==> config.mk <==
export PLATFORM = ihp-sg13g2
export DESIGN_NAME = nd_1to2
export DESIGN_NICKNAME = d
export VERILOG_FILES = /design/src/rtl/nd_1to2_pkg.sv /design/src/rtl/nd_msg_fifo.sv /design/src/rtl/nd_1to2.sv
export SDC_FILE = /design/constraint.sdc
export NUM_CORES = 1
export LEC_CHECK = 0
export BUFFER_PORTS_ARGS = -buffer_cell sg13g2_buf_2
export CORE_AREA = 18 18 303 193
export CTS_BUF_LIST = sg13g2_buf_8
export CTS_CLUSTER_DIAMETER = 40
export CTS_CLUSTER_SIZE = 7
export DETAILED_ROUTE_END_ITERATION = 7
export DIE_AREA = 0 0 321 211
export PLACE_DENSITY_LB_ADDON = 0.15
export SLEW_MARGIN = 15
export SYNTH_ARGS = -nofsm -noshare
export SYNTH_HDL_FRONTEND = slang
export SYNTH_SLANG_ARGS = --single-unit
export TNS_END_PERCENT = 10
==> constraint.sdc <==
create_clock -name i_clk -period 1.5 [get_ports i_clk]
set_input_delay 0.3 -clock i_clk [delete_from_list [all_inputs] [get_ports i_clk]]
set_output_delay 0.3 -clock i_clk [all_outputs]
set_load 0.02 [all_outputs]
==> src/rtl/nd_1to2_pkg.sv <==
// -----------------------------------------------------------------------------
// nd_1to2_pkg
//
// Shared definitions for the 1-to-2 router node and its message FIFO:
//   - default field widths and FIFO depth for the node network
//   - message width helper (src + dst + dat + red)
//   - output stage state encoding
//
// Optional feature macro used by nd_1to2: NS_ND_1TO2_BROADCAST_EN.
// -----------------------------------------------------------------------------
package nd_1to2_pkg;

    localparam int DEF_FSZ = 4;   // per-output FIFO depth (power of 2, >= 2)
    localparam int DEF_ASZ = 6;   // src / dst width
    localparam int DEF_DSZ = 8;   // dat width
    localparam int DEF_RSZ = 2;   // red width

    // Output stage of one send channel.
    typedef enum logic [1:0] {
        ST_IDLE = 2'd0,
        ST_REQ  = 2'd1,
        ST_WAIT = 2'd2
    } snd_state_t;

    // A message is stored and forwarded as {src, dst, dat, red}.
    function automatic int msg_width(input int asz, input int dsz, input int rsz);
        return 2 * asz + dsz + rsz;
    endfunction

endpackage

==> src/rtl/nd_msg_fifo.sv <==
// -----------------------------------------------------------------------------
// nd_msg_fifo
//
// Message FIFO with a combinational head. Pointers are log2(FSZ)+1 bits wide
// and wrap modulo 2*FSZ: equal pointers mean empty; MSBs differing with the
// remaining bits equal means full. This pointer scheme is the same one the
// merge node uses. A push and a pop on the same edge are both honoured even
// when full, since the pop frees the slot the push writes into.
//
// Ports:
//   i_clk  in   clock, rising edge
//   reset  in   asynchronous active-low reset (clears pointers)
//   clear  in   synchronous clear of the pointers (node init cycle)
//   push   in   write wdata at the tail
//   pop    in   drop the head entry
//   wdata  in   [MW-1:0] message to write
//   head   out  [MW-1:0] oldest message (valid when !empty)
//   full   out  no free slot
//   empty  out  no stored message
// -----------------------------------------------------------------------------
module nd_msg_fifo #(
    parameter int FSZ = 4,
    parameter int MW  = 22
) (
    input  logic          i_clk,
    input  logic          reset,
    input  logic          clear,
    input  logic          push,
    input  logic          pop,
    input  logic [MW-1:0] wdata,
    output logic [MW-1:0] head,
    output logic          full,
    output logic          empty
);

    localparam int AW = $clog2(FSZ);

    logic [AW:0]   wr_ptr;
    logic [AW:0]   rd_ptr;
    logic [MW-1:0] mem [FSZ];
    logic          do_push;
    logic          do_pop;

    assign empty   = (wr_ptr == rd_ptr);
    assign full    = (wr_ptr[AW] != rd_ptr[AW]) && (wr_ptr[AW-1:0] == rd_ptr[AW-1:0]);
    assign do_pop  = pop && !empty && !clear;
    assign do_push = push && (!full || do_pop) && !clear;
    assign head    = mem[rd_ptr[AW-1:0]];

    always_ff @(posedge i_clk or negedge reset) begin
        if (!reset) begin
            wr_ptr <= '0;
            rd_ptr <= '0;
        end else if (clear) begin
            wr_ptr <= '0;
            rd_ptr <= '0;
        end else begin
            if (do_push) wr_ptr <= wr_ptr + (AW+1)'(1);
            if (do_pop)  rd_ptr <= rd_ptr + (AW+1)'(1);
        end
    end

    // Storage carries no reset: contents are only observed behind the pointers.
    always_ff @(posedge i_clk) begin
        if (do_push) mem[wr_ptr[AW-1:0]] <= wdata;
    end

endmodule

==> src/rtl/nd_1to2.sv <==
// -----------------------------------------------------------------------------
// nd_1to2
//
// Single-input, dual-output message router. Messages arriving on the rcv0
// channel are steered by dst into one of two FIFOs (dst < SPLIT_ADDR -> snd0,
// otherwise snd1); each FIFO drains into its own output channel.
//
// All channels are four-phase req/ack: the sender raises req with the fields
// stable, the receiver raises ack once it has taken the message, the sender
// drops req, and the receiver drops ack; fields only change while req and ack
// are both low.
//
// Optional feature: define NS_ND_1TO2_BROADCAST_EN to treat dst == all-ones as
// a broadcast written into both FIFOs on the same edge (acked only when both
// have space). Without it, all-ones dst is routed like any other address.
//
// Ports:
//   i_clk                     in   clock, rising edge
//   reset                     in   asynchronous active-low reset
//   ready                     out  high after the init cycle following reset
//   rcv0_src/dst/dat/red      in   input message fields
//   rcv0_req / rcv0_ack       in/out input channel handshake
//   snd0_src/dst/dat/red      out  output 0 message fields
//   snd0_req / snd0_ack       out/in output 0 handshake
//   snd1_*                    as snd0_*, for output 1
//   snd0_state / snd1_state   out  output stage state (debug)
// -----------------------------------------------------------------------------
module nd_1to2
    import nd_1to2_pkg::*;
#(
    parameter int FSZ = DEF_FSZ,
    parameter int ASZ = DEF_ASZ,
    parameter int DSZ = DEF_DSZ,
    parameter int RSZ = DEF_RSZ
) (
    input  logic           i_clk,
    input  logic           reset,
    output logic           ready,

    input  logic [ASZ-1:0] rcv0_src,
    input  logic [ASZ-1:0] rcv0_dst,
    input  logic [DSZ-1:0] rcv0_dat,
    input  logic [RSZ-1:0] rcv0_red,
    input  logic           rcv0_req,
    output logic           rcv0_ack,

    output logic [ASZ-1:0] snd0_src,
    output logic [ASZ-1:0] snd0_dst,
    output logic [DSZ-1:0] snd0_dat,
    output logic [RSZ-1:0] snd0_red,
    output logic           snd0_req,
    input  logic           snd0_ack,

    output logic [ASZ-1:0] snd1_src,
    output logic [ASZ-1:0] snd1_dst,
    output logic [DSZ-1:0] snd1_dat,
    output logic [RSZ-1:0] snd1_red,
    output logic           snd1_req,
    input  logic           snd1_ack,

    output snd_state_t     snd0_state,
    output snd_state_t     snd1_state
);

    localparam int             MW         = msg_width(ASZ, DSZ, RSZ);
    localparam logic [ASZ-1:0] SPLIT_ADDR = ASZ'(1) << (ASZ - 1);

    logic [MW-1:0]        rcv_msg;
    logic [1:0]           want;       // FIFOs this message must be written into
    logic [1:0]           can_push;   // FIFO has a slot on this edge
    logic [1:0]           push;
    logic [1:0]           snd_ack;
    logic [1:0]           snd_req;
    logic [1:0][MW-1:0]   snd_msg;
    logic                 bcast;
    logic                 new_req;
    logic                 accept;

    assign rcv_msg = {rcv0_src, rcv0_dst, rcv0_dat, rcv0_red};
    assign snd_ack = {snd1_ack, snd0_ack};

    // ------------------------------------------------------------------
    // Routing and input acceptance
    // ------------------------------------------------------------------
`ifdef NS_ND_1TO2_BROADCAST_EN
    assign bcast = &rcv0_dst;
`else
    assign bcast = 1'b0;
`endif

    always_comb begin
        want = (rcv0_dst >= SPLIT_ADDR) ? 2'b10 : 2'b01;
        if (bcast) want = 2'b11;
    end

    // Each new request is judged on its own target(s) only, so a full FIFO
    // never blocks traffic heading to the other output.
    assign new_req = ready && rcv0_req && !rcv0_ack;
    assign accept  = new_req && ((want & ~can_push) == 2'b00);
    assign push    = accept ? want : 2'b00;

    // The first edge after reset release is the init cycle: it only raises
    // ready and re-initialises state, so no message is taken on it.
    always_ff @(posedge i_clk or negedge reset) begin
        if (!reset) begin
            ready    <= 1'b0;
            rcv0_ack <= 1'b0;
        end else if (!ready) begin
            ready    <= 1'b1;
            rcv0_ack <= 1'b0;
        end else if (accept) begin
            rcv0_ack <= 1'b1;
        end else if (!rcv0_req && rcv0_ack) begin
            rcv0_ack <= 1'b0;
        end
    end

    // ------------------------------------------------------------------
    // Per-output FIFO and output stage
    // ------------------------------------------------------------------
    for (genvar g = 0; g < 2; g++) begin : g_out
        logic [MW-1:0] head;
        logic          full;
        logic          empty;
        logic          load;
        logic [MW-1:0] msg_q;
        snd_state_t    state_q;
        snd_state_t    state_d;

        nd_msg_fifo #(
            .FSZ (FSZ),
            .MW  (MW)
        ) u_fifo (
            .i_clk (i_clk),
            .reset (reset),
            .clear (!ready),
            .push  (push[g]),
            .pop   (load),
            .wdata (rcv_msg),
            .head  (head),
            .full  (full),
            .empty (empty)
        );

        // A pop in this cycle frees the slot for a push on the same edge.
        assign can_push[g] = !full || load;

        always_comb begin
            state_d = state_q;
            load    = 1'b0;
            case (state_q)
                ST_IDLE: begin
                    if (ready && !empty) begin
                        load    = 1'b1;
                        state_d = ST_REQ;
                    end
                end
                ST_REQ:  if (snd_ack[g])  state_d = ST_WAIT;
                ST_WAIT: if (!snd_ack[g]) state_d = ST_IDLE;
                default: state_d = ST_IDLE;
            endcase
        end

        always_ff @(posedge i_clk or negedge reset) begin
            if (!reset) begin
                state_q <= ST_IDLE;
                msg_q   <= '0;
            end else if (!ready) begin
                state_q <= ST_IDLE;
                msg_q   <= '0;
            end else begin
                state_q <= state_d;
                // Fields stay put from one load to the next.
                if (load) msg_q <= head;
            end
        end

        // req is exactly "in REQ"; it drops asynchronously with reset.
        assign snd_req[g] = (state_q == ST_REQ);
        assign snd_msg[g] = msg_q;
    end

    assign {snd0_src, snd0_dst, snd0_dat, snd0_red} = snd_msg[0];
    assign {snd1_src, snd1_dst, snd1_dat, snd1_red} = snd_msg[1];
    assign snd0_req   = snd_req[0];
    assign snd1_req   = snd_req[1];
    assign snd0_state = g_out[0].state_q;
    assign snd1_state = g_out[1].state_q;

endmodule

# Yosys cells after proc, flatten, opt, wreduce, memory -nomap -nowiden
# Memory sizes are Yosys's and may differ from the RTL's.
# Cells that the tools add are included.
dict set report word_totals {
  in_bits 27
  n_memories 2
  output_inout_bits 52
  rom_bits 0
  latch_bits 0
  regBits 62
  ram_bits 176
}
dict set report classes {
  n_eq_ne 23
  n_lt_le_gt_ge 1
  mul 0
  addsub 4
  reduce_logical 31
  shift 0
  mux 35
  bitwise 2
  div 0
}
# name words width rd rd_clocked_by_memory_dff write_ports line
set memory_table {}
lappend memory_table {{g_out[0].u_fifo.mem} 4 22 1 0 1 nd_msg_fifo.sv:40} ;# logic [MW-1:0] mem [FSZ];
lappend memory_table {{g_out[1].u_fifo.mem} 4 22 1 0 1 nd_msg_fifo.sv:40}
# cell n
set ops {}
lappend ops {{22-bit two-way mux} 4}
lappend ops {{3-bit two-way mux} 8}
lappend ops {{2-bit two-way mux} 10}
lappend ops {{1-bit logical AND} 16}
lappend ops {{3-bit by 1-bit adder with 3-bit output (second input constant)} 4}
lappend ops {{2-bit by 1-bit != test with 1-bit output (second input constant)} 6}
lappend ops {{3-bit != test (second input constant)} 4}
lappend ops {{2-bit one-hot mux with 3 select lines} 2}
lappend ops {{1-bit two-way mux} 11}
lappend ops {{3-bit == test} 2}
lappend ops {{6-bit greater-or-equal comparator (second input constant)} 1}
lappend ops {{1-bit zero test} 6}
lappend ops {{2-bit zero test} 3}
lappend ops {{3-bit by 2-bit != test with 1-bit output (second input constant)} 2}
lappend ops {{3-bit AND reduction} 2}
lappend ops {{2-bit by 1-bit == test with 1-bit output (second input constant)} 2}
lappend ops {{2-bit == test} 2}
lappend ops {{2-bit == test (second input constant)} 2}
lappend ops {{1-bit logical OR} 4}
lappend ops {{3-bit by 1-bit != test with 1-bit output (second input constant)} 1}
lappend ops {{2-bit AND} 1}
lappend ops {{1-bit != test} 2}
lappend ops {{2-bit inverter} 1}

# Longest topological paths before layout
# Gate-level depths: netlist of run 1.
dict set report logic_depth {
  depth_word 15
  ltp_mapped 9
  ltp_nobuf 5
}

# Cells and area by module
# Synthesis of run 1 repeated with hierarchy kept, for this count alone.
dict set report hier_totals {
  cells_unflattened 729
  area_unflattened_um2 19617.3
}
# mod n_inst seq_area_each_um2 area_each_um2 cells_each
set by_module_without_submodules {}
lappend by_module_without_submodules {{nd_msg_fifo (g_out[0].u_fifo)} 1 4604.9 7747.5 262}
lappend by_module_without_submodules {{nd_msg_fifo (g_out[1].u_fifo)} 1 4604.9 7738.4 262}
lappend by_module_without_submodules {nd_1to2 1 2449.4 4131.4 205}

# Worst setup path before layout of run 1
# Ideal clock, no wire load.
dict set report synth_timing {
  path_type {register -> register}
  startpoint {reg g_out[1].state_q[0], in the netlist snd1_state[0]}
  endpoint {mem g_out[1].u_fifo.mem[0][10]}
  setup_slack_ns 0.151
  synth_period_minus_slack_ns 1.349
  t_arrival_ns 1.227
  stages_incl_launch_ff 8
  required_time_ns 1.378
  path_cell_list {dfrbpq_1 -> buf_8 -> nor2_2 -> a221oi_1 -> and2_1 -> nor4_2 -> buf_8 -> mux2_1}
}
dict set report synth_between {
  elab_chain_cells 12
}
# element line
set synth_lines {}
lappend synth_lines {{start, declared} nd_1to2.sv:127} ;# snd_state_t state_q;
lappend synth_lines {{start signal, assigned} nd_1to2.sv:172} ;# state_q <= state_d;
lappend synth_lines {{2-bit zero test (*)} nd_1to2.sv:151} ;# case (state_q)
lappend synth_lines {{1-bit two-way mux (*)} nd_1to2.sv:151}
lappend synth_lines {{1-bit logical OR} nd_1to2.sv:146} ;# assign can_push[g] = !full || load;
lappend synth_lines {{2-bit inverter} nd_1to2.sv:99} ;# assign accept = new_req && ((want & ~can_push) == 2'b00);
lappend synth_lines {{2-bit AND} nd_1to2.sv:99}
lappend synth_lines {{2-bit zero test} nd_1to2.sv:99}
lappend synth_lines {{1-bit logical AND} nd_1to2.sv:99}
lappend synth_lines {{2-bit two-way mux} nd_1to2.sv:100} ;# assign push = accept ? want : 2'b00;
lappend synth_lines {{1-bit logical AND (*) (2 in series)} nd_msg_fifo.sv:47} ;# assign do_push = push && (!full || do_pop) && !clear;
lappend synth_lines {{1-bit two-way mux (*)} nd_msg_fifo.sv:65} ;# if (do_push) mem[wr_ptr[AW-1:0]] <= wdata;
lappend synth_lines {{1-bit two-way mux (implied by the code) (*)} nd_msg_fifo.sv:65}
lappend synth_lines {{end, declared} nd_msg_fifo.sv:40}
# Mark *: on every way between the ends. The rest lies on a longest branch, timed or not.

# Final worst setup path of run 1
dict set report layout_timing {
  startpoint {reg ready}
  endpoint {mem g_out[0].u_fifo.mem[2][1]}
}
dict set report layout_between {
  elab_chain_cells 13
}
# element line
set layout_lines {}
lappend layout_lines {{start, declared} nd_1to2.sv:38} ;# output logic ready,
lappend layout_lines {{start signal, assigned} nd_1to2.sv:106} ;# ready <= 1'b0;
lappend layout_lines {{start signal, assigned} nd_1to2.sv:109} ;# ready <= 1'b1;
lappend layout_lines {{1-bit logical AND} nd_1to2.sv:153} ;# if (ready && !empty) begin
lappend layout_lines {{1-bit two-way mux} nd_1to2.sv:153}
lappend layout_lines {{1-bit two-way mux} nd_1to2.sv:151}
lappend layout_lines {{1-bit logical OR} nd_1to2.sv:146}
lappend layout_lines {{2-bit inverter} nd_1to2.sv:99}
lappend layout_lines {{2-bit AND} nd_1to2.sv:99}
lappend layout_lines {{2-bit zero test} nd_1to2.sv:99}
lappend layout_lines {{1-bit logical AND} nd_1to2.sv:99}
lappend layout_lines {{2-bit two-way mux} nd_1to2.sv:100}
lappend layout_lines {{1-bit logical AND} nd_msg_fifo.sv:47}
lappend layout_lines {{1-bit logical AND (*)} nd_msg_fifo.sv:47}
lappend layout_lines {{1-bit two-way mux (*)} nd_msg_fifo.sv:65}
lappend layout_lines {{1-bit two-way mux (implied by the code) (*)} nd_msg_fifo.sv:65}
lappend layout_lines {{end, declared} nd_msg_fifo.sv:40}
# Marked as above.

==> impl_metrics.tcl, run 1 <==
set metrics [dict create \
    drc 0 \
    taps 0 \
    path_class "reg -> reg" \
    tritoncts "built" \
    cts_buffers 49 \
    irDropWorstVdd_mv 6.614 \
    clock.fmax_ghz 0.7345 \
    die_area_sq_um 67730 \
    routed_wl_mm 35.17 \
    pin_count 79 \
    min_path_type "in -> reg" \
    ctsRootBufferMaster "buf_8" \
    rsz0062_at_grt "false" \
    cts_sinks 238 \
    fp-row-count 46 \
    vias_per_cell 5.672 \
    worstMarginPinSlew_ns 0.2891 \
    maxCapViolations 0 \
    diodes 0 \
    post_drt_wl_per_cell_um 31.43 \
    antenna_left 0 \
    gp_congestion 0.4638 \
    slew_viol_final 0 \
    drive_gt1_frac 0.1761 \
    grt_max_degree 9 \
    area_growth_pct 19.28 \
    avgSynthCellArea_sq_um 25.07 \
    drt_iter0_markers 134 \
    fillers 2754 \
    yosys_warnings 1 \
    synth.area.top_cells "dfrbpq_1 60%, mux2_1 16%, mux4_1 8.7%" \
    cp-end-kind "flop" \
    layout_commonest_cell "dfrbpq_1" \
    dp_hpwl_mm 26.28 \
    num-nets-final 1125 \
    clockBufferDepth 3 \
    syn-cell-area_sq_um 19360 \
    htree_num_levels 3 \
    antenna_found_initial 0 \
    clock_latency_ns 0.29 \
    drv_fanout 0 \
    final_cell_mix "238 x dfrbpq_1, 177 x tiehi, 169 x mux2_1" \
    grt_pass1_wl_mm 52.93 \
    skew_ns 0.005770 \
    grt_pass1_vias 7224 \
    cp.arrival_ns 1.53 \
    clk_pin_slew_ns 0.03 \
    period_needed_ns 1.361 \
    synth_top_area_cell "dfrbpq_1" \
    drtPass1Iterations 4 \
    ys.flop_type "dfrbpq_1" \
    slew_headroom 0.8847 \
    required_ns 1.67 \
    post-route-period-util 0.9076 \
    fin_setup_tns_ns 0 \
    port_buffers 78 \
    core_area_sq_um 49490 \
    final_core_util 0.4665 \
    overflow 0 \
    ys_types 32 \
    cp_slowest_cell "dfrbpq_1" \
    p_leak_nw 1796 \
    yosysSeqAreaShare 0.6024 \
    slowest_delay_ns 0.24 \
    yosysTopAreaCellShare 0.6024 \
    grt_usage 0.06843 \
    power_density_nw_per_um2 819.6 \
    dieHeight_um 211 \
    die_width_um 321 \
    finalSetupViolations 0 \
    postCtsHoldBufs 0 \
    hold_viol 0 \
    vias 6347 \
    synth_seq_cells 238 \
    crit_path_max_fanout 8 \
    syn_inst 772 \
    cp_cell_sequence "nand2_1 -> nor3_1 -> buf_1 -> nand3b_1 -> a21oi_2 -> buf_16 -> buf_4 -> mux2_1" \
    status "finished, final reports clean" \
    initial_core_util 0.3911 \
    cp-start-kind "flop" \
]
path summary, 6_finish.rpt:
path / from / endpoint / slack (ns) / cells past startpoint
max in group asynchronous: reset / g_out[0].u_fifo.wr_ptr[1] / 0.84 / 3
worst min register to register: g_out[0].u_fifo.mem[2][15] / g_out[0].u_fifo.mem[2][15] / 0.27 / 1
worst max register to register: ready / g_out[0].u_fifo.mem[2][1] / 0.14 / 8
worst min-delay path: snd0_ack / snd0_state[1] / 0.18 / 2
min in group asynchronous: reset / g_out[1].msg_q[3] / 0.22 / 1
worst max-delay path: ready / g_out[0].u_fifo.mem[2][1] / 0.14 / 8
state kept, by name, summed over array words and instances (netlist names):
register	flops
rcv0_ack	1
g_out.u_fifo.mem	176
g_out.u_fifo.rd_ptr	6
g_out.msg_q	44
ready	1
snd1_state	2
snd0_state	2
g_out.u_fifo.wr_ptr	6
cell families after synthesis:
logic type	count (synthesis)	synth area share
mux	213	0.2450
simple gates	141	0.06449
other cells	1	0.0003750
buf+inv	105	0.04715
compound gates	57	0.02784
xor+xnor	17	0.01275
flops	238	0.6024
critical path: cells and delay by family, from the launching register on:
kind	cells	cell delay, ns
buffers and inverters	3	0.35
AND/OR/NAND/NOR	3	0.34
flip-flops	1	0.24
multiplexers	1	0.16
AO/OA/AOI/OAI	1	0.14
layout make-up:
type                            count  area (sq um)  area share
Clock inverter                     22         150.6    0.006523
Timing Repair Buffer              177          1889     0.08181
Clock buffer                       50          1179     0.05108
Multi-Input combinational cell    428          6779      0.2936
Sequential cell                   238         11660      0.5050
Inverter                           27         147.0    0.006365
Tie cell                          177          1285     0.05564
synthesized netlist by cell type, drive strengths merged (6+ instances only):
| library cell | number |
|---|---|
| o21ai | 25 |
| a21oi | 31 |
| inv | 27 |
| nand3b | 6 |
| nor2 | 14 |
| xor2 | 10 |
| nor2b | 10 |
| mux4 | 44 |
| nand2 | 56 |
| dfrbpq | 238 |
| mux2 | 169 |
| nand3 | 28 |
| buf | 78 |
| xnor2 | 7 |
report_power, final:
part | switching (mW) | total, mW | internal, mW
Combinational | 1.83 | 3.89 | 2.06
Sequential | 0.430 | 10.7 | 10.2
Clock | 1.84 | 4.36 | 2.52
Total | 4.09 | 18.9 | 14.8
stage by stage:
stage	area (sq um)	worst slack (ns)	total power [mW]	instances	hold slack (ns)
final	23090	0.1385	18.92	1119	0.1760
after global routing	23090	0.008843	19.67	1119	0.1349
after CTS	23070	0.08283	19.07	1118	0.1453
after detailed placement	21740	0.06515	14.71	1046	0.2694
after global placement	21740	0.03183	14.71	1046	0.2651
after floorplan	20630	0.1513	13.46	948	0.2541
routing by layer:
layer   wire length, um  vias up  global-route usage
Metal5               10        -                   0
Metal4               44        2                   0
Metal3            18400       24              0.1340
Metal2            16720     2869              0.1393
Metal1                -     3452                   -
what timing repair did:
action                     in CTS  in global routing
resized for setup               0                  2
setup endpoints to repair       0                 16
setup buffers                   0                  1
hold endpoints to repair        0                  0
Note: power is estimated with default switching activity, not from simulation.
==> inputs of run 2 (changes only) <==
--- a/config.mk
+++ b/config.mk
@@ -13,6 +13,7 @@
 export DETAILED_ROUTE_END_ITERATION = 7
 export DIE_AREA = 0 0 321 211
 export PLACE_DENSITY_LB_ADDON = 0.15
+export SETUP_SLACK_MARGIN = 0.4
 export SLEW_MARGIN = 15
 export SYNTH_ARGS = -nofsm -noshare
 export SYNTH_HDL_FRONTEND = slang
==> run 2 against run 1 <==
Routed wire length is 1.6% higher. Cell area is 4.0% higher. Final cell count is 3.9% higher. Flip-flop and latch count stayed put. Critical endpoint is now g_out[1].u_fifo.mem[0][0]. Largest cell class unchanged. Largest power group unchanged. Highest routed layer is now Metal4.
==> impl_metrics.tcl, run 2 (synthesis results as in run 1) <==
set metrics [dict create \
    sw_frac_of_total 0.2158 \
    num-nets-final 1174 \
    post-route-period-util 0.7995 \
    clock.fmax_ghz 0.8338 \
    tritoncts "built" \
    die_area_sq_um 67730 \
    comb_power_share 0.227 \
    holdPathEnd "snd0_state[1]" \
    cp-end-kind "flop" \
    slew_headroom 0.8967 \
    cp.arrival_ns 1.37 \
    holdCritStartpoint "snd0_ack" \
    finalWorstSetupSlack_ns 0.3007 \
    finalSetupViolations 0 \
    drtPass1Iterations 4 \
    postPlaceCellArea_sq_um 21630 \
    reg2regPathDepth 8 \
    crit_path_max_fanout 6 \
    cp_cell_sequence "nor2_2 -> a221oi_1 -> buf_2 -> and2_1 -> nor4_2 -> buf_8 -> buf_1 -> mux2_1" \
    vias_per_cell 5.531 \
    port_buffers 78 \
    p_clk_frac 0.229 \
    drc 0 \
    taps 0 \
    r2r_setup_slack_ns 0.30 \
    diodes 0 \
    antenna_left 0 \
    required_ns 1.67 \
    grt_max_degree 9 \
    pre_cts_ws_ns 0.04540 \
    clockBufferDepth 3 \
    cp_slowest_cell "dfrbpq_2" \
    drt_iter0_markers 230 \
    dp_hpwl_mm 26.40 \
    final_cell_mix "221 x dfrbpq_1, 177 x tiehi, 169 x mux2_1" \
    design_area_sq_um 24010 \
    gp_congestion 0.4701 \
    skew_ns 0.01114 \
    power_density_nw_per_um2 818.9 \
    fp-row-count 46 \
    path_class "reg -> reg" \
    worstMarginPinSlew_ns 0.2590 \
    power_frac_seq 0.544 \
    grt_pass1_wl_mm 53.52 \
    cp-start-kind "flop" \
    layout_commonest_cell "dfrbpq_1" \
    hold_viol 0 \
    r2r-end "g_out[1].u_fifo.mem[0][0]" \
    die_width_um 321 \
    fin_setup_tns_ns 0 \
    p_int_mw 15.42 \
    dp_cells 1044 \
    htree_num_levels 3 \
    min_path_type "in -> reg" \
    power_switching_mw 4.241 \
    core_area_sq_um 49490 \
    routed_wl_mm 35.74 \
    slew_viol_final 0 \
    cts_buffers 49 \
    irDropWorstVdd_mv 21.93 \
    pin_count 79 \
    maxCapViolations 0 \
    whs_path_depth 2 \
    fin_hold_ws_ns 0.1773 \
    slowest_delay_ns 0.18 \
    drive_gt1_frac 0.2296 \
    area_growth_pct 24.02 \
    grt_usage 0.06929 \
    r2r-start "snd1_state[1]" \
    clk_pin_slew_ns 0.03 \
    drv_fanout 0 \
    grt_pass1_vias 7273 \
    cts_sinks 238 \
    overflow 0 \
    largest_reg_flops 176 \
    antenna_found_initial 0 \
    rsz0062_at_grt "true" \
    post_drt_wl_per_cell_um 30.73 \
    instances_no_fill 1163 \
    initial_core_util 0.3911 \
    period_needed_ns 1.199 \
    status "finished, final reports clean" \
    p_leak_nw 1755 \
    vias 6433 \
    clock_latency_ns 0.29 \
    ctsRootBufferMaster "buf_8" \
    dieHeight_um 211 \
]
[run 2: cell types whose count changed in the layout (fill, tap and decap cells not counted), moves of 10 or more]
cell and change:
buf_8 +18, buf_1 +23, dfrbpq_2 +17, nand2_1 -18, nand2_2 +18, dfrbpq_1 -17, buf_2 +10
[run 2: worst max-delay path, delay by kind of cell, from the launching register on]
family                 cells  cell delay [ns]
buffers and inverters      3             0.35
DFF                        1             0.18
and+or+nand+nor            3             0.30
muxes                      1             0.16
AOI/OAI and AO/OA          1             0.08
[run 2: cell type report]
type / instances / area, sq um
tie cells: 177 / 1285
inverters: 27 / 147.0
fillers: 2739 / 25490
clock buffers: 54 / 1274
repair buffers: 226 / 2629
multi-input cells: 428 / 6887
flip-flops and latches: 238 / 11690
clock inverters: 13 / 94.35
[run 2: stage by stage]
| stage | total power [mW] | util |
|---|---|---|
| 2_1_floorplan | 13.46 | - |
| 3_3_place_gp | 14.70 | 0.4371 |
| 3_5_place_dp | 14.72 | 0.4371 |
| 4_1_cts | 19.30 | 0.4729 |
| 5_1_grt | 20.45 | 0.4850 |
| 6_report | 19.66 | 0.4850 |
[run 2: routing by layer]
layer | vias to the layer above | track usage | wire, um
Metal5 | - | 0 | 0
Metal4 | 0 | 0 | 95
Metal3 | 24 | 0.1370 | 18800
Metal2 | 2869 | 0.1394 | 16840
Metal1 | 3540 | - | -
[run 2: what timing repair did]
action,4_1_cts,5_1_grt
resized for setup,41,70
hold buffers,0,0
pin swaps,9,13
cloned,0,0
endpoints found under the setup margin,227,234
setup buffers,25,27
[run 2: worst max path at each step]
stage	start	to	slack, ns
global route	snd1_state[1]	g_out[1].u_fifo.mem[0][11]	0.23
global placement	rcv0_req	g_out[0].u_fifo.mem[3][11]	0.01
detailed placement	rcv0_req	g_out[0].u_fifo.mem[3][12]	0.05
finish	snd1_state[1]	g_out[1].u_fifo.mem[0][0]	0.30
floorplan	snd1_state[0]	g_out[1].u_fifo.mem[0][10]	0.21
CTS	ready	g_out[0].u_fifo.mem[3][12]	0.28
[run 2: power groups by stage]
stage               Clock [mW]  Sequential (mW)  Combinational [mW]
floorplan                    0             10.8                2.63
global placement             0             10.8                3.92
detailed placement           0             10.8                3.94
CTS                       4.56             10.7                4.05
global route              4.83             10.8                4.83
finish                    4.51             10.7                4.47
